Note: the PDK is modified. The flow below ran on IHP SG13G2 with a modified .lib file, in which the cells' delays, pin capacitances and power were randomly rescaled. The results are therefore not those of the original IHP SG13G2. The other PDK files (.lef, .gds, wire RC) are unchanged.

`src/rtl/fetch_pkg.sv`:
```
// Shared types and constants for the instruction fetch unit.
package fetch_pkg;

  typedef enum logic [1:0] {
    REQ   = 2'd0,
    OUT   = 2'd1,
    FAULT = 2'd2
  } fetch_state_t;

  localparam logic [31:0] PC_INCR          = 32'd4;
  localparam logic [31:0] RESET_PC_DEFAULT = 32'h0000_0000;

endpackage

```
`src/rtl/fetch_pc_reg.sv`:
```
// Fetch program counter: synchronous reset, load has priority over increment.
// Increment wraps naturally modulo 2^32.
module fetch_pc_reg
  import fetch_pkg::*;
#(
  parameter logic [31:0] RESET_PC = RESET_PC_DEFAULT
) (
  input  logic        clk,
  input  logic        rst,
  input  logic        load,
  input  logic [31:0] load_val,
  input  logic        incr,
  output logic [31:0] pc
);

  logic [31:0] pc_reg;

  always_ff @(posedge clk) begin
    if (rst) begin
      pc_reg <= RESET_PC;
    end else if (load) begin
      pc_reg <= load_val;
    end else if (incr) begin
      pc_reg <= pc_reg + PC_INCR;
    end
  end

  assign pc = pc_reg;

endmodule

```
`src/rtl/instr_fetch.sv`:
```
// Single-outstanding instruction fetch: REQ -> OUT -> REQ, redirect has priority.
// Define FETCH_ALIGN_CHECK_EN to trap misaligned redirects in FAULT instead of masking pc[1:0].
module instr_fetch
  import fetch_pkg::*;
#(
  parameter logic [31:0] RESET_PC = RESET_PC_DEFAULT
) (
  input  logic        clk,
  input  logic        rst,
  input  logic        redirect_valid,
  input  logic [31:0] redirect_pc,
  output logic        imem_req,
  output logic [31:0] imem_addr,
  input  logic        imem_ack,
  input  logic [31:0] imem_rdata,
  output logic        instr_valid,
  output logic [31:0] instr,
  output logic [31:0] instr_pc,
  input  logic        instr_ready,
  output logic        misalign
);

  fetch_state_t state_reg, state_next;
  logic        instr_valid_reg, instr_valid_next;
  logic [31:0] instr_reg, instr_next;
  logic [31:0] instr_pc_reg, instr_pc_next;
  logic [31:0] pc;
  logic        pc_load, pc_incr;
  logic [31:0] pc_load_val;
  logic        redirect_bad;

`ifdef FETCH_ALIGN_CHECK_EN
  assign pc_load_val  = redirect_pc;
  assign redirect_bad = (redirect_pc[1:0] != 2'b00);
`else
  assign pc_load_val  = redirect_pc & ~32'h3;
  assign redirect_bad = 1'b0;
`endif

  fetch_pc_reg #(
    .RESET_PC(RESET_PC)
  ) u_pc (
    .clk     (clk),
    .rst     (rst),
    .load    (pc_load),
    .load_val(pc_load_val),
    .incr    (pc_incr),
    .pc      (pc)
  );

  always_comb begin
    state_next       = state_reg;
    instr_valid_next = instr_valid_reg;
    instr_next       = instr_reg;
    instr_pc_next    = instr_pc_reg;
    pc_load          = 1'b0;
    pc_incr          = 1'b0;
    case (state_reg)
      REQ: begin
        if (imem_ack) begin
          instr_next       = imem_rdata;
          instr_pc_next    = pc;
          instr_valid_next = 1'b1;
          pc_incr          = 1'b1;
          state_next       = OUT;
        end
      end
      OUT: begin
        if (instr_ready) begin
          instr_valid_next = 1'b0;
          state_next       = REQ;
        end
      end
      default: begin
        instr_valid_next = 1'b0;
      end
    endcase
    // Redirect overrides whatever the state logic decided this cycle.
    if (redirect_valid) begin
      pc_load          = 1'b1;
      pc_incr          = 1'b0;
      instr_next       = instr_reg;
      instr_pc_next    = instr_pc_reg;
      instr_valid_next = 1'b0;
      state_next       = redirect_bad ? FAULT : REQ;
    end
  end

  always_ff @(posedge clk) begin
    if (rst) begin
      state_reg       <= REQ;
      instr_valid_reg <= 1'b0;
      instr_reg       <= 32'h0;
      instr_pc_reg    <= 32'h0;
    end else begin
      state_reg       <= state_next;
      instr_valid_reg <= instr_valid_next;
      instr_reg       <= instr_next;
      instr_pc_reg    <= instr_pc_next;
    end
  end

  // Request is gated by rst so no read is issued while reset is held.
  assign imem_req    = (state_reg == REQ) && !rst;
  assign imem_addr   = pc;
  assign instr_valid = instr_valid_reg;
  assign instr       = instr_reg;
  assign instr_pc    = instr_pc_reg;

`ifdef FETCH_ALIGN_CHECK_EN
  assign misalign = (state_reg == FAULT) && !rst;
`else
  assign misalign = 1'b0;
`endif

endmodule

```
`config.mk`:
```
export PLATFORM = ihp-sg13g2
export DESIGN_NAME = instr_fetch
export DESIGN_NICKNAME = d
export VERILOG_FILES = /design/src/rtl/fetch_pkg.sv /design/src/rtl/fetch_pc_reg.sv /design/src/rtl/instr_fetch.sv
export SDC_FILE = /design/constraint.sdc
export NUM_CORES = 1
export LEC_CHECK = 0
export ABC_CLOCK_PERIOD_IN_PS = 2710
export BUFFER_PORTS_ARGS = -buffer_cell sg13g2_buf_2
export CORE_UTILIZATION = 29
export CTS_BUF_LIST = sg13g2_buf_8 sg13g2_buf_16
export CTS_CLUSTER_DIAMETER = 150
export DETAILED_ROUTE_END_ITERATION = 10
export GPL_TIMING_DRIVEN = 1
export LIB_FILES = /design/modified/sg13g2_stdcell_typ_1p20V_25C.lib
export MAX_ROUTING_LAYER = Metal4
export PLACE_DENSITY = 0.61
export SYNTH_ARGS = -nofsm -noshare
export SYNTH_HDL_FRONTEND = slang
export SYNTH_SLANG_ARGS = --single-unit
```
`constraint.sdc`:
```
create_clock -name clk -period 2.71 [get_ports clk]
set_input_delay 0.542 -clock clk [delete_from_list [all_inputs] [get_ports clk]]
set_output_delay 0.542 -clock clk [all_outputs]
set_load 0.05 [all_outputs]
```
`ihp-sg13g2_excerpts/config.mk`:
```
# Some lines of ihp-sg13g2/config.mk
# A value set with ?= is a default, which the design's own settings replace.
export DONT_USE_CELLS += \
sg13g2_lgcp_1 \
sg13g2_sighold \
sg13g2_slgcp_1 \
sg13g2_dfrbp_2
export MIN_ROUTING_LAYER    ?= Metal2
export MAX_ROUTING_LAYER    ?= Metal5
```
`ihp-sg13g2_excerpts/tech.lef`:
```
# Some lines of ihp-sg13g2/lef/sg13g2_tech.lef
LAYER Metal1
  TYPE ROUTING ;
  DIRECTION HORIZONTAL ;
  PITCH 0.42 ;
  WIDTH 0.16 ;
END Metal1
LAYER Metal2
  TYPE ROUTING ;
  DIRECTION VERTICAL ;
  PITCH 0.48 ;
  WIDTH 0.20 ;
END Metal2
LAYER Metal3
  TYPE ROUTING ;
  DIRECTION HORIZONTAL ;
  PITCH 0.42 ;
  WIDTH 0.20 ;
END Metal3
LAYER Metal4
  TYPE ROUTING ;
  DIRECTION VERTICAL ;
  PITCH 0.48 ;
  WIDTH 0.20 ;
END Metal4
LAYER Metal5
  TYPE ROUTING ;
  DIRECTION HORIZONTAL ;
  PITCH 0.42 ;
  WIDTH 0.20 ;
END Metal5
# Some lines of ihp-sg13g2/lef/sg13g2_stdcell.lef
SITE CoreSite
  CLASS CORE ;
  SIZE 0.48 BY 3.78 ;
END CoreSite
```
`ihp-sg13g2_excerpts/setRC.tcl`:
```
# Some lines of ihp-sg13g2/setRC.tcl
# kohm/um and pF/um, for estimates until the routed wires are extracted.
set_layer_rc -layer Metal2 -resistance 2.53519E-03 -capacitance 1.69121E-04
set_layer_rc -layer Metal3 -resistance 1.54329E-03 -capacitance 1.82832E-04
set_layer_rc -layer Metal4 -resistance 6.31424E-04 -capacitance 1.66454E-04
set_layer_rc -layer Metal5 -resistance 6.84051E-04 -capacitance 8.57431E-05
set_wire_rc -signal -resistance 2.07259E-03 -capacitance 1.73072E-04
set_wire_rc -clock -resistance 2.48603E-03 -capacitance 1.44812E-04
```
`ihp-sg13g2_excerpts/modified/cells.lib`:
```
/* Modified .lib (not the original IHP SG13G2 values) */
/* An excerpt, not the whole library; the values are the modified ones that the flow read. Cells:
   for some kinds of gate, the type with the most total area after synthesis (run 1). It also covers
   part of the worst setup path after layout (run 1). Some of that path's arcs have their delay
   table, with only the index points near the path's slews and loads. Where several tables fit an
   arc's edges, the slowest sets its delay; tables that set no delay on this path are left out. The
   other tables are samples, cut to their first index points. Other cells, attributes and tables are
   omitted. */
/* /design/modified/sg13g2_stdcell_typ_1p20V_25C.lib (modified) */
library (sg13g2_stdcell_typ_1p20V_25C) {
  delay_model : table_lookup;
  capacitive_load_unit (1,pf);
  leakage_power_unit : "1pW";
  time_unit : "1ns";
  voltage_unit : "1V";
  input_threshold_pct_fall : 50;
  input_threshold_pct_rise : 50;
  nom_voltage : 1.2;
  output_threshold_pct_fall : 50;
  output_threshold_pct_rise : 50;
  slew_lower_threshold_pct_fall : 20;
  slew_lower_threshold_pct_rise : 20;
  slew_upper_threshold_pct_fall : 80;
  slew_upper_threshold_pct_rise : 80;
  power_lut_template (POWER_7x7ds1) {
    variable_1 : input_transition_time;
    variable_2 : total_output_net_capacitance;
  }
  lu_table_template (TIMING_DELAY_7x7ds1) {
    variable_1 : input_net_transition;
    variable_2 : total_output_net_capacitance;
  }
  power_lut_template (passive_POWER_7x1ds1) {
    variable_1 : input_transition_time;
  }
  cell (sg13g2_a21oi_1) {
    area : 9.072;
    cell_leakage_power : 56.0937;
    pin (Y) {
      direction : "output";
      function : "!((A1*A2)+B1)";
      timing () {
        related_pin : "A1";
        timing_sense : negative_unate;
        timing_type : combinational;
        cell_rise (TIMING_DELAY_7x7ds1) {
          index_1 ("0.0186, 0.0966, 0.174");
          index_2 ("0.001, 0.0234");
          values ( \
            "0.0698962, 0.266267", \
            "0.108245, 0.314631", \
            "0.129238, 0.355293" \
          );
        }
      }
      internal_power () {
        related_pin : "B1";
        rise_power (POWER_7x7ds1) {
          index_1 ("0.0186, 0.0966, 0.174");
          index_2 ("0.001, 0.0234, 0.039");
          values ( \
            "0.00282212, 0.00338519, 0.00333325", \
            "0.00274732, 0.00307201, 0.00313245", \
            "0.00294111, 0.00297568, 0.00305056" \
          );
        }
      }
    }
    pin (A1) {
      direction : "input";
      capacitance : 0.00201933;
    }
    pin (A2) {
      direction : "input";
      capacitance : 0.00204316;
    }
    pin (B1) {
      direction : "input";
      capacitance : 0.00192845;
    }
  }
  cell (sg13g2_and2_1) {
    area : 9.072;
    cell_leakage_power : 94.9509;
    pin (X) {
      direction : "output";
      function : "(A*B)";
      timing () {
        related_pin : "A";
        timing_sense : positive_unate;
        timing_type : combinational;
        cell_rise (TIMING_DELAY_7x7ds1) {
          index_1 ("0.0186, 0.0966, 0.174");
          index_2 ("0.001, 0.0234");
          values ( \
            "0.0981203, 0.199921", \
            "0.145761, 0.249003", \
            "0.177024, 0.281489" \
          );
        }
      }
    }
    pin (A) {
      direction : "input";
      capacitance : 0.00239001;
    }
    pin (B) {
      direction : "input";
      capacitance : 0.00238395;
    }
  }
  cell (sg13g2_buf_1) {
    area : 7.2576;
    cell_leakage_power : 76.1187;
    pin (X) {
      direction : "output";
      function : "A";
      timing () {
        related_pin : "A";
        timing_sense : positive_unate;
        timing_type : combinational;
        cell_rise (TIMING_DELAY_7x7ds1) {
          index_1 ("0.0186, 0.0966, 0.174");
          index_2 ("0.001, 0.0234, 0.039");
          values ( \
            "0.0501979, 0.116468, 0.16048", \
            "0.083804, 0.15072, 0.194804", \
            "0.104826, 0.172487, 0.216486" \
          );
        }
      }
    }
    pin (A) {
      direction : "input";
      capacitance : 0.00219549;
    }
  }
  cell (sg13g2_dfrbpq_1) {
    area : 48.9888;
    cell_leakage_power : 393.097;
    pin (Q) {
      direction : "output";
      function : "IQ";
      timing () {
        related_pin : "CLK";
        timing_sense : non_unate;
        timing_type : rising_edge;
        cell_rise (TIMING_DELAY_7x7ds1) {
          index_1 ("0.0186, 0.0966, 0.174");
          index_2 ("0.039, 0.0648");
          values ( \
            "0.35228, 0.447867", \
            "0.403168, 0.498279", \
            "0.437132, 0.532229" \
          );
        }
      }
    }
    pin (CLK) {
      direction : "input";
      capacitance : 0.00213265;
      internal_power () {
        rise_power (passive_POWER_7x1ds1) {
          index_1 ("0.0186, 0.0966, 0.174");
          values ( \
            "0.0122619, 0.0118332, 0.0118625" \
          );
        }
      }
    }
    pin (D) {
      direction : "input";
      capacitance : 0.00109311;
    }
    pin (RESET_B) {
      direction : "input";
      capacitance : 0.00391673;
    }
    ff (IQ,IQN) {
      clear : "RESET_B'";
      clocked_on : "CLK";
      next_state : "D";
    }
  }
  cell (sg13g2_inv_1) {
    area : 5.4432;
    cell_leakage_power : 24.5712;
    pin (Y) {
      direction : "output";
      function : "!(A)";
      timing () {
        related_pin : "A";
        timing_sense : negative_unate;
        timing_type : combinational;
        cell_rise (TIMING_DELAY_7x7ds1) {
          index_1 ("0.0186, 0.0966");
          index_2 ("0.001, 0.0234");
          values ( \
            "0.0316696, 0.130741", \
            "0.0613434, 0.196164" \
          );
        }
      }
    }
    pin (A) {
      direction : "input";
      capacitance : 0.00197854;
    }
  }
  cell (sg13g2_mux2_1) {
    area : 18.144;
    cell_leakage_power : 103.462;
    pin (X) {
      direction : "output";
      function : "(!S*A0)+(S*A1)";
      timing () {
        related_pin : "S";
        timing_sense : negative_unate;
        timing_type : combinational;
        when : "(A0 * !A1)";
        cell_fall (TIMING_DELAY_7x7ds1) {
          index_1 ("0.3294, 0.6408");
          index_2 ("0.001, 0.0234");
          values ( \
            "0.396094, 0.512881", \
            "0.475098, 0.591927" \
          );
        }
      }
    }
    pin (A0) {
      direction : "input";
      capacitance : 0.00214102;
    }
    pin (A1) {
      direction : "input";
      capacitance : 0.00222115;
    }
    pin (S) {
      direction : "input";
      capacitance : 0.00388874;
    }
  }
  cell (sg13g2_nand2_1) {
    area : 7.2576;
    cell_leakage_power : 68.2463;
    pin (Y) {
      direction : "output";
      function : "!(A*B)";
      internal_power () {
        related_pin : "B";
        rise_power (POWER_7x7ds1) {
          index_1 ("0.0186, 0.0966");
          index_2 ("0.001, 0.0234");
          values ( \
            "0.00201406, 0.00216639", \
            "0.00185655, 0.00202584" \
          );
        }
      }
    }
    pin (A) {
      direction : "input";
      capacitance : 0.00242418;
    }
    pin (B) {
      direction : "input";
      capacitance : 0.00250162;
    }
  }
  cell (sg13g2_nand4_1) {
    area : 10.8864;
    pin (Y) {
      direction : "output";
      function : "!(A*B*C*D)";
      timing () {
        related_pin : "A";
        timing_sense : negative_unate;
        timing_type : combinational;
        cell_fall (TIMING_DELAY_7x7ds1) {
          index_1 ("0.174, 0.3294");
          index_2 ("0.001, 0.0234");
          values ( \
            "0.182048, 0.541914", \
            "0.229236, 0.649455" \
          );
        }
      }
    }
    pin (A) {
      direction : "input";
      capacitance : 0.00241167;
    }
    pin (B) {
      direction : "input";
      capacitance : 0.00252869;
    }
    pin (C) {
      direction : "input";
      capacitance : 0.00254442;
    }
    pin (D) {
      direction : "input";
      capacitance : 0.00251945;
    }
  }
  cell (sg13g2_nor3_1) {
    area : 9.072;
    pin (Y) {
      direction : "output";
      function : "!(A+B+C)";
      timing () {
        related_pin : "B";
        timing_sense : negative_unate;
        timing_type : combinational;
        cell_rise (TIMING_DELAY_7x7ds1) {
          index_1 ("0.0186, 0.0966, 0.174");
          index_2 ("0.001, 0.0234");
          values ( \
            "0.135525, 0.513313", \
            "0.183318, 0.567899", \
            "0.213604, 0.617753" \
          );
        }
      }
    }
    pin (A) {
      direction : "input";
      capacitance : 0.00280021;
    }
    pin (B) {
      direction : "input";
      capacitance : 0.0028107;
    }
    pin (C) {
      direction : "input";
      capacitance : 0.00269585;
    }
  }
  cell (sg13g2_nor4_1) {
    area : 10.8864;
    cell_leakage_power : 50.8785;
    pin (Y) {
      direction : "output";
      function : "!(A+B+C+D)";
      timing () {
        related_pin : "C";
        timing_sense : negative_unate;
        timing_type : combinational;
        cell_rise (TIMING_DELAY_7x7ds1) {
          index_1 ("0.0966, 0.174");
          index_2 ("0.001, 0.0234, 0.039");
          values ( \
            "0.230975, 0.741735, 1.09123", \
            "0.263239, 0.788249, 1.13802" \
          );
        }
      }
    }
    pin (A) {
      direction : "input";
      capacitance : 0.00277768;
    }
    pin (B) {
      direction : "input";
      capacitance : 0.00279279;
    }
    pin (C) {
      direction : "input";
      capacitance : 0.00276427;
    }
    pin (D) {
      direction : "input";
      capacitance : 0.00263431;
    }
  }
  cell (sg13g2_o21ai_1) {
    area : 9.072;
    cell_leakage_power : 67.1192;
    pin (Y) {
      direction : "output";
      function : "!((A1+A2)*B1)";
      timing () {
        related_pin : "A1";
        timing_sense : negative_unate;
        timing_type : combinational;
        cell_rise (TIMING_DELAY_7x7ds1) {
          index_1 ("0.0186, 0.0966");
          index_2 ("0.001, 0.0234");
          values ( \
            "0.0795414, 0.266116", \
            "0.113464, 0.304678" \
          );
        }
      }
    }
    pin (A1) {
      direction : "input";
      capacitance : 0.00310183;
    }
    pin (A2) {
      direction : "input";
      capacitance : 0.00307335;
    }
    pin (B1) {
      direction : "input";
      capacitance : 0.00295286;
    }
  }
  cell (sg13g2_or2_1) {
    area : 9.072;
    cell_leakage_power : 73.5328;
    pin (X) {
      direction : "output";
      function : "(A+B)";
    }
    pin (A) {
      direction : "input";
      capacitance : 0.00202437;
    }
    pin (B) {
      direction : "input";
      capacitance : 0.00188364;
    }
  }
  cell (sg13g2_or4_1) {
    area : 14.5152;
    pin (X) {
      direction : "output";
      function : "(A+B+C+D)";
      timing () {
        related_pin : "A";
        timing_sense : positive_unate;
        timing_type : combinational;
        cell_fall (TIMING_DELAY_7x7ds1) {
          index_1 ("0.3294, 0.6408");
          index_2 ("0.001, 0.0234");
          values ( \
            "0.327066, 0.440119", \
            "0.375321, 0.494439" \
          );
        }
      }
    }
    pin (A) {
      direction : "input";
      capacitance : 0.00212204;
    }
    pin (B) {
      direction : "input";
      capacitance : 0.00204766;
    }
    pin (C) {
      direction : "input";
      capacitance : 0.0020208;
    }
    pin (D) {
      direction : "input";
      capacitance : 0.00195348;
    }
  }
  cell (sg13g2_tiehi) {
    area : 7.2576;
    cell_leakage_power : 36.5816;
    pin (L_HI) {
      direction : "output";
      function : "1";
    }
  }
  cell (sg13g2_xnor2_1) {
    area : 14.5152;
    cell_leakage_power : 140.232;
    pin (Y) {
      direction : "output";
      function : "!(A^B)";
      timing () {
        related_pin : "A";
        timing_sense : non_unate;
        timing_type : combinational;
        cell_rise (TIMING_DELAY_7x7ds1) {
          index_1 ("0.0186, 0.0966, 0.174");
          index_2 ("0.001, 0.0234, 0.039");
          values ( \
            "0.0875777, 0.300128, 0.444919", \
            "0.13192, 0.351919, 0.497295", \
            "0.159466, 0.396651, 0.543283" \
          );
        }
      }
    }
    pin (A) {
      direction : "input";
      capacitance : 0.00550935;
    }
    pin (B) {
      direction : "input";
      capacitance : 0.00498654;
    }
  }
}
```
# results with the modified .lib
# --- Cells and area after synthesis (run 1), for the excerpt's cell types ---
synth_cells_by_type:
  columns: ["lib_cell", "count", "total_area_um2"]
  rows:
  - ["dfrbpq_1", 93, 4556.0]
  - ["nand2_1", 145, 1052.4]
  - ["a21oi_1", 85, 771.1]
  - ["buf_1", 39, 283.0]
  - ["xnor2_1", 18, 261.3]
  - ["o21ai_1", 20, 181.4]
  - ["nor4_1", 13, 141.5]
  - ["nand4_1", 8, 87.1]
  - ["and2_1", 7, 63.5]
  - ["nor3_1", 7, 63.5]
  - ["mux2_1", 3, 54.4]
  - ["inv_1", 8, 43.5]
  - ["or2_1", 2, 18.1]
  - ["or4_1", 1, 14.5]
  - ["tiehi", 1, 7.3]
  - ["other types (16)", 52, 600.6]
  - ["total", 502, 8199.3]

# --- Worst setup path after layout (run 1), arc by arc ---
# Loads are pin plus wire capacitance. Wire resistance can move a delay away from a plain table lookup.
layout_launch:
  kind: "reg2reg"
  launch_clock_arrival_ns: 0.2957
layout_path_arcs:
  columns: ["lib_cell", "arc", "edges", "input_wire_delay_ns", "input_transition_ns", "load_cap_pF", "cell_delay_ns"]
  rows:
  - ["dfrbpq_1", "CLK to Q", "rise to rise", 0.0000, 0.0284, 0.0420, 0.3695]
  - ["nand4_1", "A to Y", "rise to fall", 0.0003, 0.2330, 0.0140, 0.4221]
  - ["or4_1", "A to X", "fall to fall", 0.0003, 0.3715, 0.0205, 0.4322]
  - ["nor4_1", "C to Y", "fall to rise", 0.0004, 0.1326, 0.0064, 0.3700]
  - ["mux2_1", "S to X", "rise to fall", 0.0001, 0.3426, 0.0045, 0.4175]
  - ["nor3_1", "B to Y", "fall to rise", 0.0000, 0.0700, 0.0022, 0.1867]
layout_path_end:
  arrival_time_ns: 2.4948
  t_required_ns: 2.8002
  setup_slack_ns: 0.3054

# results with the modified .lib
==> summary.txt, run 1 <==
Setup path
  – Reg2Reg Launch Point: u_pc.pc[7]
  – Critical Path AT: ~2.5 ns
  – Worst r2r dst: u_pc.pc[29]
  – Crit path kind: register to register
  – Critical path fanouts, max: 5
  – Reg2reg path depth: 5
  – CP required: between 2 and 3 ns
  – Startpoint Class: register
  – R2R setup slack: ~0.31 ns
  – Worst setup EP type: register

Clock network
  – CTS max path bufs: 2
  – CTS H-Tree Depth: 4
  – Setup bufs post-CTS: 0
  – Clock sinks: slightly above 90
  – Root buffer cell: buf_8
  – CTS Buf Count: 17
  – Cts hold-fix bufs: 0
  – CTS tree: done
  – Clock latency on the worst-skew pair: about 0.30 ns
  – Worst-path clk slew: ~0.030 ns
  – # resized after CTS: 0

GRT
  – First-pass GRT wire length: roughly 29,000 um
  – Largest net degree at the start of global routing: 17
  – Initial antenna violation count: 0
  – Grt ovf: 0
  – GRT Util Overall: under 10%
  – Vias in the first global route: 4,244

Synthesis
  – Post-Syn Instances: around 500
  – Synth Flop Type: dfrbpq_1
  – Yosys reg bits: between 90 and 100
  – Syn Std Cell Area: just over 8000 um^2
  – Yosys top cell area share: a little under three fifths
  – Post-synth top cells: 145 x nand2_1, 93 x dfrbpq_1, 85 x a21oi_1
  – Dominant cell by count in the synthesized netlist: nand2_1
  – Leading post-synthesis cells by cell area: dfrbpq_1 56%, nand2_1 13%, a21oi_1 9.4%, buf_1 3.5%, xnor2_1 3.2%
  – Syn Area/Cell: between 15 and 20 um^2
  – Post-synthesis sequential area ratio: approximately 56%
  – Warnings from Yosys: 1
  – Leading area contributor after synthesis: dfrbpq_1
  – Netlist cell types: 31

Final layout
  – Max FFs per register: 32
  – Reg area: around 4600 um^2
  – Layout fillers: about 1,800
  – Multi-input logic area: 3180 um^2
  – Share of post-route cells with drive strength above 1: between 20% and 30%
  – Area growth syn-to-layout: 34.9%
  – Ant. Diodes: 0
  – Fin nets: about 850

Drt
  – WL Metal3: ~9100 um
  – Post-route DRC: 0
  – Vias: between 4,000 and 5,000
  – Detail-routed via count per cell: just over 5
  – Metal4 routed WL: ~250 um
  – Metal2 Wirelength: around 10000 um
  – Avg WL per Cell: ~25 um
  – Routed wire length: about 19,000 um
  – Final ANT Viol Nets: 0
  – DR iter-0 viols: 111
  – DR pass1 iterations: 4

Floorplanning
  – Row count: 44
  – Tapcells: 0
  – Die H: between 200 and 250 um
  – Initial Util: between 20 and 30%
  – I/O pin count: ~170
  – Core Region: 27,900 um^2
  – Die area: 41,300 um^2
  – Die Wd: 203 um

Placement
  – Detail Placement HPWL: 15,500 um
  – Placement Setup Slack: around 0.25 ns
  – I/O Buffers: 160
  – Placer congestion estimate: 0.658

Hold path
  – Hold Path End: instr_pc[30]
  – Hold depth: 2
  – Hold Crit Start: instr_pc[30]
  – HP Class: register to register

STA
  – F_max: 416 MHz
  – Max_slew headroom: about 83%
  – RSZ-0062 raised after global routing: no
  – Actual slew at the worst max-slew pin: 0.429 ns
  – Max Clock Skew: 0.00635 ns
  – Max-fanout violation count: 1
  – Fin crit share: about nine tenths
  – Slew Viols, Final: 0
  – Slack of the critical path: 0.305 ns
  – Number of hold violations in the final report: 0
  – Min Clock Period, post-route: 2.40 ns
  – Setup TNS: 0 ns
  – Final number of setup-violating endpoints: 0

Outcome
  – Failing checks: max-fanout violations
  – Status: finished, violations left

Power and ir drop
  – Max IR drop VDD: 0.00952 V
  – Static Leakage: between 700 and 800 nW
  – Design Power: 4.11 mW
  – P per Cell Area: between 300 and 400 nW/um^2

Job
  – Max-Cap Viols: 0
[cells by family (layout without fill, tap and decap cells)]
kind of cell | count (synthesis) | count (layout) | synth area share (%)
AND/OR/NAND/NOR | 217 | 217 | 21.8
buffers and inverters | 55 | 237 | 5.47
other | 2 | 98 | 0.177
multiplexers | 3 | 3 | 0.664
AO/OA/AOI/OAI | 107 | 107 | 11.9
XOR/XNOR | 25 | 25 | 4.43
flip-flops | 93 | 93 | 55.6
[per-stage QoR]
stage | hold slack (ns) | util, % | cells | cell area [um^2]
CTS | 0.433 | 39.7 | 780 | 11100
finish | 0.430 | 39.7 | 780 | 11100
floorplan | 0.613 | - | 598 | 8900
global route | 0.458 | 39.7 | 780 | 11100
global placement | 0.415 | 37.0 | 760 | 10300
detailed placement | 0.422 | 37.0 | 760 | 10300
[area by class of cell]
class	instances	area share [%]
timing repair buffer	209	16.3
tie	98	6.43
sequential	93	41.2
clock buffer	17	6.77
multi-input combinational	352	28.7
inverter	8	0.394
clock inverter	3	0.148
[critical path: stages, from the launching register on]
cell and delay, ns:
dfrbpq_1 0.37, nand4_1 0.42, or4_1 0.43, nor4_1 0.37
mux2_1 0.42, nor3_1 0.19
[how the worst max path moves through the flow]
stage	start	to	slack (ns)	depth (start not counted)
2_1_floorplan	imem_ack	u_pc.pc[29]	0.50	7
3_3_place_gp	imem_ack	u_pc.pc[29]	0.27	7
3_5_place_dp	imem_ack	u_pc.pc[29]	0.25	7
4_1_cts	u_pc.pc[7]	u_pc.pc[29]	0.28	5
5_1_grt	u_pc.pc[7]	u_pc.pc[29]	0.17	5
6_report	u_pc.pc[7]	u_pc.pc[29]	0.31	5
[per-layer routing]
layer	vias to the layer above	global-route usage [%]	share of wire (%)
Metal3	27	10.9	47
Metal1	2196	-	-
Metal5	-	-	0
Metal4	0	0.205	1.3
Metal2	1819	14.8	52
[power by group]
group / total (mW) / switching (mW) / internal [mW]
Sequential: 2.18 / 0.0348 / 2.14
Clock: 1.59 / 0.382 / 1.20
Combinational: 0.342 / 0.211 / 0.130
Total: 4.11 / 0.628 / 3.48
[placed cells by master (no fill, tap or decap), types with 11 or more instances in the layout]
cell type,n
a21oi_1,85
buf_1,49
buf_16,16
buf_2,160
dfrbpq_1,93
inv_1,11
nand2_1,145
nor2_1,14
nor4_1,13
o21ai_1,20
tiehi,93
xnor2_1,18
(Power assumes the default switching activity.)
==> inputs of run 2 (changes only) <==
--- a/config.mk
+++ b/config.mk
@@ -6,15 +6,15 @@
 export NUM_CORES = 1
 export LEC_CHECK = 0
 export ABC_CLOCK_PERIOD_IN_PS = 2710
-export BUFFER_PORTS_ARGS = -buffer_cell sg13g2_buf_2
-export CORE_UTILIZATION = 29
+export BUFFER_PORTS_ARGS = -buffer_cell sg13g2_buf_4
+export CORE_UTILIZATION = 50
 export CTS_BUF_LIST = sg13g2_buf_8 sg13g2_buf_16
 export CTS_CLUSTER_DIAMETER = 150
 export DETAILED_ROUTE_END_ITERATION = 10
 export GPL_TIMING_DRIVEN = 1
 export LIB_FILES = /design/modified/sg13g2_stdcell_typ_1p20V_25C.lib
 export MAX_ROUTING_LAYER = Metal4
-export PLACE_DENSITY = 0.61
+export PLACE_DENSITY = 0.9
 export SYNTH_ARGS = -nofsm -noshare
 export SYNTH_HDL_FRONTEND = slang
 export SYNTH_SLANG_ARGS = --single-unit
# results with the modified .lib
==> run 2 against run 1 <==
Effect of this change:
- the run still ends with max-fanout violations unresolved
- first-iteration DRC count grew to 2.7 times the previous value
- combinational power up 19%
- final cell count is 0.26% higher
- non-clock buffer count increased by 2
- via count up 5.9%
- global-route usage increased by 5.2 points
- critical path depth stayed put
- maximum frequency rose by 2.9%
- highest routed layer unchanged
- power grew 1.6%
- clock power about the same
- critical path type unchanged
- register-to-register slack improved by 0.07 ns
- flip-flop and latch count did not move
- largest power group unchanged
==> summary.txt, run 2 (synthesis gave the netlist of run 1 again) <==
STA
  – Actual slew at the worst max-slew pin: 0.428 ns (-0.000685 ns)
  – F_max: 428 MHz (+2.9%)
  – Max_slew headroom: 82.9% (about the same)
  – Min Clock Period, post-route: 2.34 ns (-0.0684 ns)
  – Max-fanout violation count: 1 (unchanged)
  – Number of hold violations in the final report: 0 (unchanged)
  – RSZ-0062 raised after global routing: no
  – Max Clock Skew: 0.0113 ns (+0.00490 ns)
  – Final number of setup-violating endpoints: 0 (unchanged)
  – Hold WS: 0.435 ns (+0.00481 ns)
  – Slew Viols, Final: 0 (unchanged)
  – Setup TNS: 0 ns (unchanged)
  – Fin crit share: 86.2% (-2.5 points)

Clock network
  – Clock latency on the worst-skew pair: 0.30 ns (about the same)
  – CTS max path bufs: 2 (unchanged)
  – Clock sinks: 93 (unchanged)
  – Root buffer cell: buf_8
  – CTS H-Tree Depth: 4 (unchanged)
  – Worst-path clk slew: 0.03 ns (about the same)
  – Cts hold-fix bufs: 0 (unchanged)
  – Setup bufs post-CTS: 0 (unchanged)
  – CTS Buf Count: 17 (unchanged)
  – CTS tree: done
  – # resized after CTS: 0 (unchanged)

Hold path
  – HP Class: register to register
  – Hold Path End: instr[9]
  – Hold depth: 2 (unchanged)
  – Hold Crit Start: instr[9]

Drt
  – Detail-routed via count per cell: 5.47 (+5.6%)
  – Final ANT Viol Nets: 0 (unchanged)
  – Metal4 routed WL: 688 um (+180%)
  – Vias: 4,281 (+5.9%)
  – Post-route DRC: 0 (unchanged)
  – WL Metal3: 7640 um (-16%)
  – DR iter-0 viols: 302 (+170%)
  – Avg WL per Cell: 24.9 um (+0.77%)
  – DR pass1 iterations: 4 (unchanged)
  – Metal2 Wirelength: 11,200 um (+12%)
  – Routed wire length: 19,500 um (+1.0%)
  – Top Metal Used: Metal4

Final layout
  – Max FFs per register: 32 (unchanged)
  – Commonest non-fill, non-tap cell in the layout: buf_4
  – Utilization after layout: 75.0% (+35 points)
  – Layout fillers: 676 (-62%)
  – Fin nets: 850 (+0.24%)
  – Ant. Diodes: 0 (unchanged)
  – Area growth syn-to-layout: 45.7%
  – Share of post-route cells with drive strength above 1: 23.3% (-0.060 points)
  – Most frequent cells in the layout: 160 x buf_4, 145 x nand2_1, 93 x dfrbpq_1, 93 x tiehi, 85 x a21oi_1

Setup path
  – CP required: 2.79 ns (about the same)
  – Buf+Inv Stages, Crit Path: 0 (unchanged)
  – Max stage delay on crit path: 0.44 ns (about the same)
  – Reg2reg path depth: 5 (unchanged)
  – Crit path kind: register to register
  – Crit-path slowest cell: or4_1
  – Critical Path, Cell by Cell: nand4_1, or4_1, nor4_1, mux2_1, nor3_1
  – R2R setup slack: 0.37 ns (+0.07 ns)
  – Worst setup EP type: register
  – Reg2Reg Launch Point: u_pc.pc[13]
  – Largest delay share family, worst path: simple AND/OR/NAND/NOR gates
  – Worst r2r dst: u_pc.pc[29]
  – Critical Path AT: 2.41 ns (-0.08 ns)
  – Startpoint Class: register
  – Critical path fanouts, max: 6 (+1)

GRT
  – Vias in the first global route: 4,301 (+1.3%)
  – Initial antenna violation count: 0 (unchanged)
  – First-pass GRT wire length: 30,200 um (+2.8%)
  – GRT Util Overall: 14.1% (+5.2 points)
  – Grt ovf: 0 (unchanged)
  – Largest net degree at the start of global routing: 17 (unchanged)

Floorplanning
  – Core Region: 15,900 um^2 (-43%)
  – Die area: 26,600 um^2 (-36%)
  – Die Wd: 163 um (-20%)
  – I/O pin count: 168 (unchanged)
  – Initial Util: 51.5% (+22 points)
  – Die H: 163 um (-20%)
  – Row count: 33 (-25%)
  – Tapcells: 0 (unchanged)

Power and ir drop
  – Max IR drop VDD: 0.00626 V (-34%)
  – Static Leakage: 230 nW (-67%)
  – P per Cell Area: 349 nW/um^2 (-6.0%)

Outcome
  – Failing checks: max-fanout violations
  – Status: finished, violations left

Job
  – Max-Cap Viols: 0 (unchanged)

Placement
  – I/O Buffers: 160 (unchanged)
  – Detail Placement HPWL: 15,600 um (+1.1%)
  – Placer congestion estimate: 0.703 (+6.8%)
-- run 2: through the flow --
step,total power [mW],setup slack (ns),area [um^2],std cells
6_report,4.17,0.374,11900,782
5_1_grt,4.28,0.198,11900,782
2_1_floorplan,2.40,0.499,8900,598
3_5_place_dp,2.60,0.240,11200,762
3_3_place_gp,2.59,0.318,11200,762
4_1_cts,4.19,0.397,11900,782
-- run 2: cell type report --
class | count | area (um^2) | area share [%]
Timing Repair Buffer | 211 | 2690 | 22.5
Tie cell | 98 | 711 | 5.95
Multi-Input combinational cell | 352 | 3180 | 26.6
Inverter | 8 | 43.5 | 0.364
Sequential cell | 93 | 4560 | 38.1
Clock buffer | 17 | 749 | 6.27
Clock inverter | 3 | 16.3 | 0.137
-- run 2: power breakdown --
group | internal (mW) | switching [mW]
clock | 1.20 | 0.377
sequential | 2.14 | 0.0384
combinational | 0.193 | 0.215
-- run 2: worst reg2reg max path: stages (launching register included) --
cell and delay, ns:
dfrbpq_1 0.33, nand4_1 0.39, or4_1 0.44, nor4_1 0.35
mux2_1 0.41, nor3_1 0.20
-- run 2: layer usage --
metal | up-vias | GRT usage (%)
Metal1 | 2199 | -
Metal2 | 1968 | 29.0
Metal3 | 114 | 13.4
Metal4 | 0 | 0
Metal5 | - | -
-- run 2: worst max path at each step --
stage                      startpoint  cells past startpoint  slack (ns)           to
final                     u_pc.pc[13]                      5        0.37  u_pc.pc[29]
after CTS                 u_pc.pc[13]                      5        0.40  u_pc.pc[29]
after global placement       imem_ack                      7        0.32  u_pc.pc[28]
after global routing      u_pc.pc[13]                      5        0.20  u_pc.pc[29]
after floorplan              imem_ack                      7        0.50  u_pc.pc[29]
after detailed placement     imem_ack                      8        0.24  u_pc.pc[25]
==> inputs of run 3 (changes only) <==
--- a/config.mk
+++ b/config.mk
@@ -7,14 +7,14 @@
 export LEC_CHECK = 0
 export ABC_CLOCK_PERIOD_IN_PS = 2710
 export BUFFER_PORTS_ARGS = -buffer_cell sg13g2_buf_4
-export CORE_UTILIZATION = 50
+export CORE_UTILIZATION = 39
 export CTS_BUF_LIST = sg13g2_buf_8 sg13g2_buf_16
 export CTS_CLUSTER_DIAMETER = 150
 export DETAILED_ROUTE_END_ITERATION = 10
 export GPL_TIMING_DRIVEN = 1
 export LIB_FILES = /design/modified/sg13g2_stdcell_typ_1p20V_25C.lib
 export MAX_ROUTING_LAYER = Metal4
-export PLACE_DENSITY = 0.9
+export PLACE_DENSITY = 0.75
 export SYNTH_ARGS = -nofsm -noshare
 export SYNTH_HDL_FRONTEND = slang
 export SYNTH_SLANG_ARGS = --single-unit
# results with the modified .lib
==> run 3 against run 2 <==
Effect of this change:
- the run still ends with max-fanout violations unresolved
- die area grew 22%
- sequential share of layout area grew 0.093 points
- final area shrank 0.24%
- first-iteration DRC count shrank 39%
- final cell count shrank 0.51%
- wire length shrank 0.81%
- setup slack lost 0.12 ns
- combinational power is essentially flat
- non-clock buffer count shrank 4
- power is essentially flat
- global-route usage shrank 2.9 points
- maximum frequency shrank 4.8%
- largest cell class unchanged
- highest routed layer unchanged
==> summary.txt, run 3 (synthesis gave the netlist of run 1 again) <==
Outcome
  – Status: finished, violations left
  – Failing checks: max-fanout violations

Drt
  – Post-route DRC: 0 (unchanged)
  – DR pass1 iterations: 4 (unchanged)
  – Routed wire length: 19,300 um (-0.81%)
  – Final ANT Viol Nets: 0 (unchanged)
  – Vias: 4,128 (-3.6%)
  – Avg WL per Cell: 24.9 um (-0.30%)
  – Detail-routed via count per cell: 5.31 (-3.1%)
  – DR iter-0 viols: 183 (-39%)

Floorplanning
  – Die Wd: 180 um (+10%)
  – Die area: 32,400 um^2 (+22%)
  – Initial Util: 40.6% (-11 points)
  – Row count: 37 (+12%)
  – Die H: 180 um (+10%)
  – Tapcells: 0 (unchanged)
  – Core Region: 20,200 um^2 (+27%)
  – I/O pin count: 168 (unchanged)

Hold path
  – HP Class: register to register

Placement
  – I/O Buffers: 160 (unchanged)
  – Placed insts: 758 (-0.52%)
  – Instance area at placement: 11,200 um^2 (-0.26%)
  – Placer congestion estimate: 0.683 (-2.8%)
  – Detail Placement HPWL: 15,700 um (+0.66%)

STA
  – Min Clock Period, post-route: 2.45 ns (+0.117 ns)
  – Slew Viols, Final: 0 (unchanged)
  – Final number of setup-violating endpoints: 0 (unchanged)
  – Max-fanout violation count: 1 (unchanged)
  – Fin crit share: 90.5% (+4.3 points)
  – Setup TNS: 0 ns (unchanged)
  – Actual slew at the worst max-slew pin: 0.453 ns (+0.0249 ns)
  – Number of hold violations in the final report: 0 (unchanged)
  – RSZ-0062 raised after global routing: no
  – Max_slew headroom: 81.9% (-0.99 points)
  – F_max: 408 MHz (-4.8%)
  – Max Clock Skew: 0.00289 ns (-0.00836 ns)

Power and ir drop
  – Design Power: 4.17 mW (about the same)
  – Static Leakage: 391 nW (+70%)
  – Max IR drop VDD: 0.00638 V (+1.9%)
  – P per Cell Area: 350 nW/um^2 (+0.25%)

Setup path
  – Critical Path AT: 2.50 ns (+0.09 ns)
  – Crit path kind: register to register
  – Max stage delay on crit path: 0.46 ns (+0.02 ns)
  – Largest delay share family, worst path: simple AND/OR/NAND/NOR gates
  – CP required: 2.76 ns (-0.03 ns)
  – Critical path fanouts, max: 5 (-1)
  – Critical Path, Cell by Cell: nand4_1, or4_1, nor4_1, mux2_1, nor3_1
  – Startpoint Class: register
  – Crit-path slowest cell: or4_1
  – Worst setup EP type: register
  – Buf+Inv Stages, Crit Path: 0 (unchanged)

Final layout
  – Share of post-route cells with drive strength above 1: 23.4% (+0.12 points)
  – Fin nets: 846 (-0.47%)
  – Utilization after layout: 59.0% (-16 points)
  – Ant. Diodes: 0 (unchanged)
  – Commonest non-fill, non-tap cell in the layout: buf_4
  – Final Non-Filler Cells: 778 (-0.51%)
  – Area growth syn-to-layout: 45.4%
  – Most frequent cells in the layout: 160 x buf_4, 145 x nand2_1, 93 x dfrbpq_1, 93 x tiehi, 85 x a21oi_1
  – Cell area after layout: 11,900 um^2 (-0.24%)
  – Max FFs per register: 32 (unchanged)

GRT
  – GRT Util Overall: 11.2% (-2.9 points)
  – Largest net degree at the start of global routing: 17 (unchanged)
  – First-pass GRT wire length: 29,700 um (-1.7%)
  – Grt ovf: 0 (unchanged)
  – Vias in the first global route: 4,294 (-0.16%)
  – Initial antenna violation count: 0 (unchanged)

Job
  – Max-Cap Viols: 0 (unchanged)

Clock network
  – Clock latency on the worst-skew pair: 0.29 ns (about the same)
  – Setup bufs post-CTS: 0 (unchanged)
  – Worst-path clk slew: 0.03 ns (about the same)
  – # resized after CTS: 0 (unchanged)
  – CTS max path bufs: 2 (unchanged)
  – CTS H-Tree Depth: 4 (unchanged)
  – CTS Buf Count: 17 (unchanged)
  – CTS tree: done
  – Root buffer cell: buf_8
  – Clock sinks: 93 (unchanged)
  – Cts hold-fix bufs: 0 (unchanged)
-- run 3: cell count changes in the layout (fill, tap and decap cells not counted) --
cell   before  now
buf_1      51   47
-- run 3: power breakdown --
| group | total (mW) | internal [mW] | switching, mW |
|---|---|---|---|
| clock network | 1.58 | 1.20 | 0.381 |
| registers | 2.18 | 2.14 | 0.0383 |
| logic | 0.405 | 0.192 | 0.213 |
-- run 3: worst min-delay path: cells and delay by family, from the launching register on --
kind	cells	cell delay, ns
and+or+nand+nor	1	0.06
AOI/OAI and AO/OA	1	0.08
DFF	1	0.23
-- run 3: path summary, 6_finish.rpt --
path / start / end / slack [ns] / cells past startpoint
setup / recovery: u_pc.pc[7] / u_pc.pc[28] / 0.26 / 5
hold / removal: instr_pc[15] / instr_pc[15] / 0.43 / 2
setup reg to reg: u_pc.pc[7] / u_pc.pc[28] / 0.26 / 5
hold reg to reg: instr_pc[15] / instr_pc[15] / 0.43 / 2
-- run 3: area by class of cell --
type                    count  area [um^2]
multi-input cells         352         3180
clock buffers              17          749
clock inverters             3         16.3
fillers                  1077         8290
repair buffers            207         2660
tie cells                  98          711
flip-flops and latches     93         4560
inverters                   8         43.5
-- run 3: metal layers --
layer / vias up / wire length [um] / share of wire (%) / global-route usage [%]
Metal4: 0 / 434 / 2.2 / 0.350
Metal3: 78 / 8230 / 43 / 12.4
Metal1: 2194 / - / - / -
Metal5: - / 0 / 0 / -
Metal2: 1856 / 10700 / 55 / 20.4
-- run 3: per-stage QoR --
| stage | hold WS, ns | worst slack (ns) |
|---|---|---|
| 6_report | 0.434 | 0.256 |
| 3_3_place_gp | 0.418 | 0.229 |
| 4_1_cts | 0.437 | 0.319 |
| 2_1_floorplan | 0.613 | 0.499 |
| 3_5_place_dp | 0.427 | 0.113 |
| 5_1_grt | 0.458 | 0.0291 |
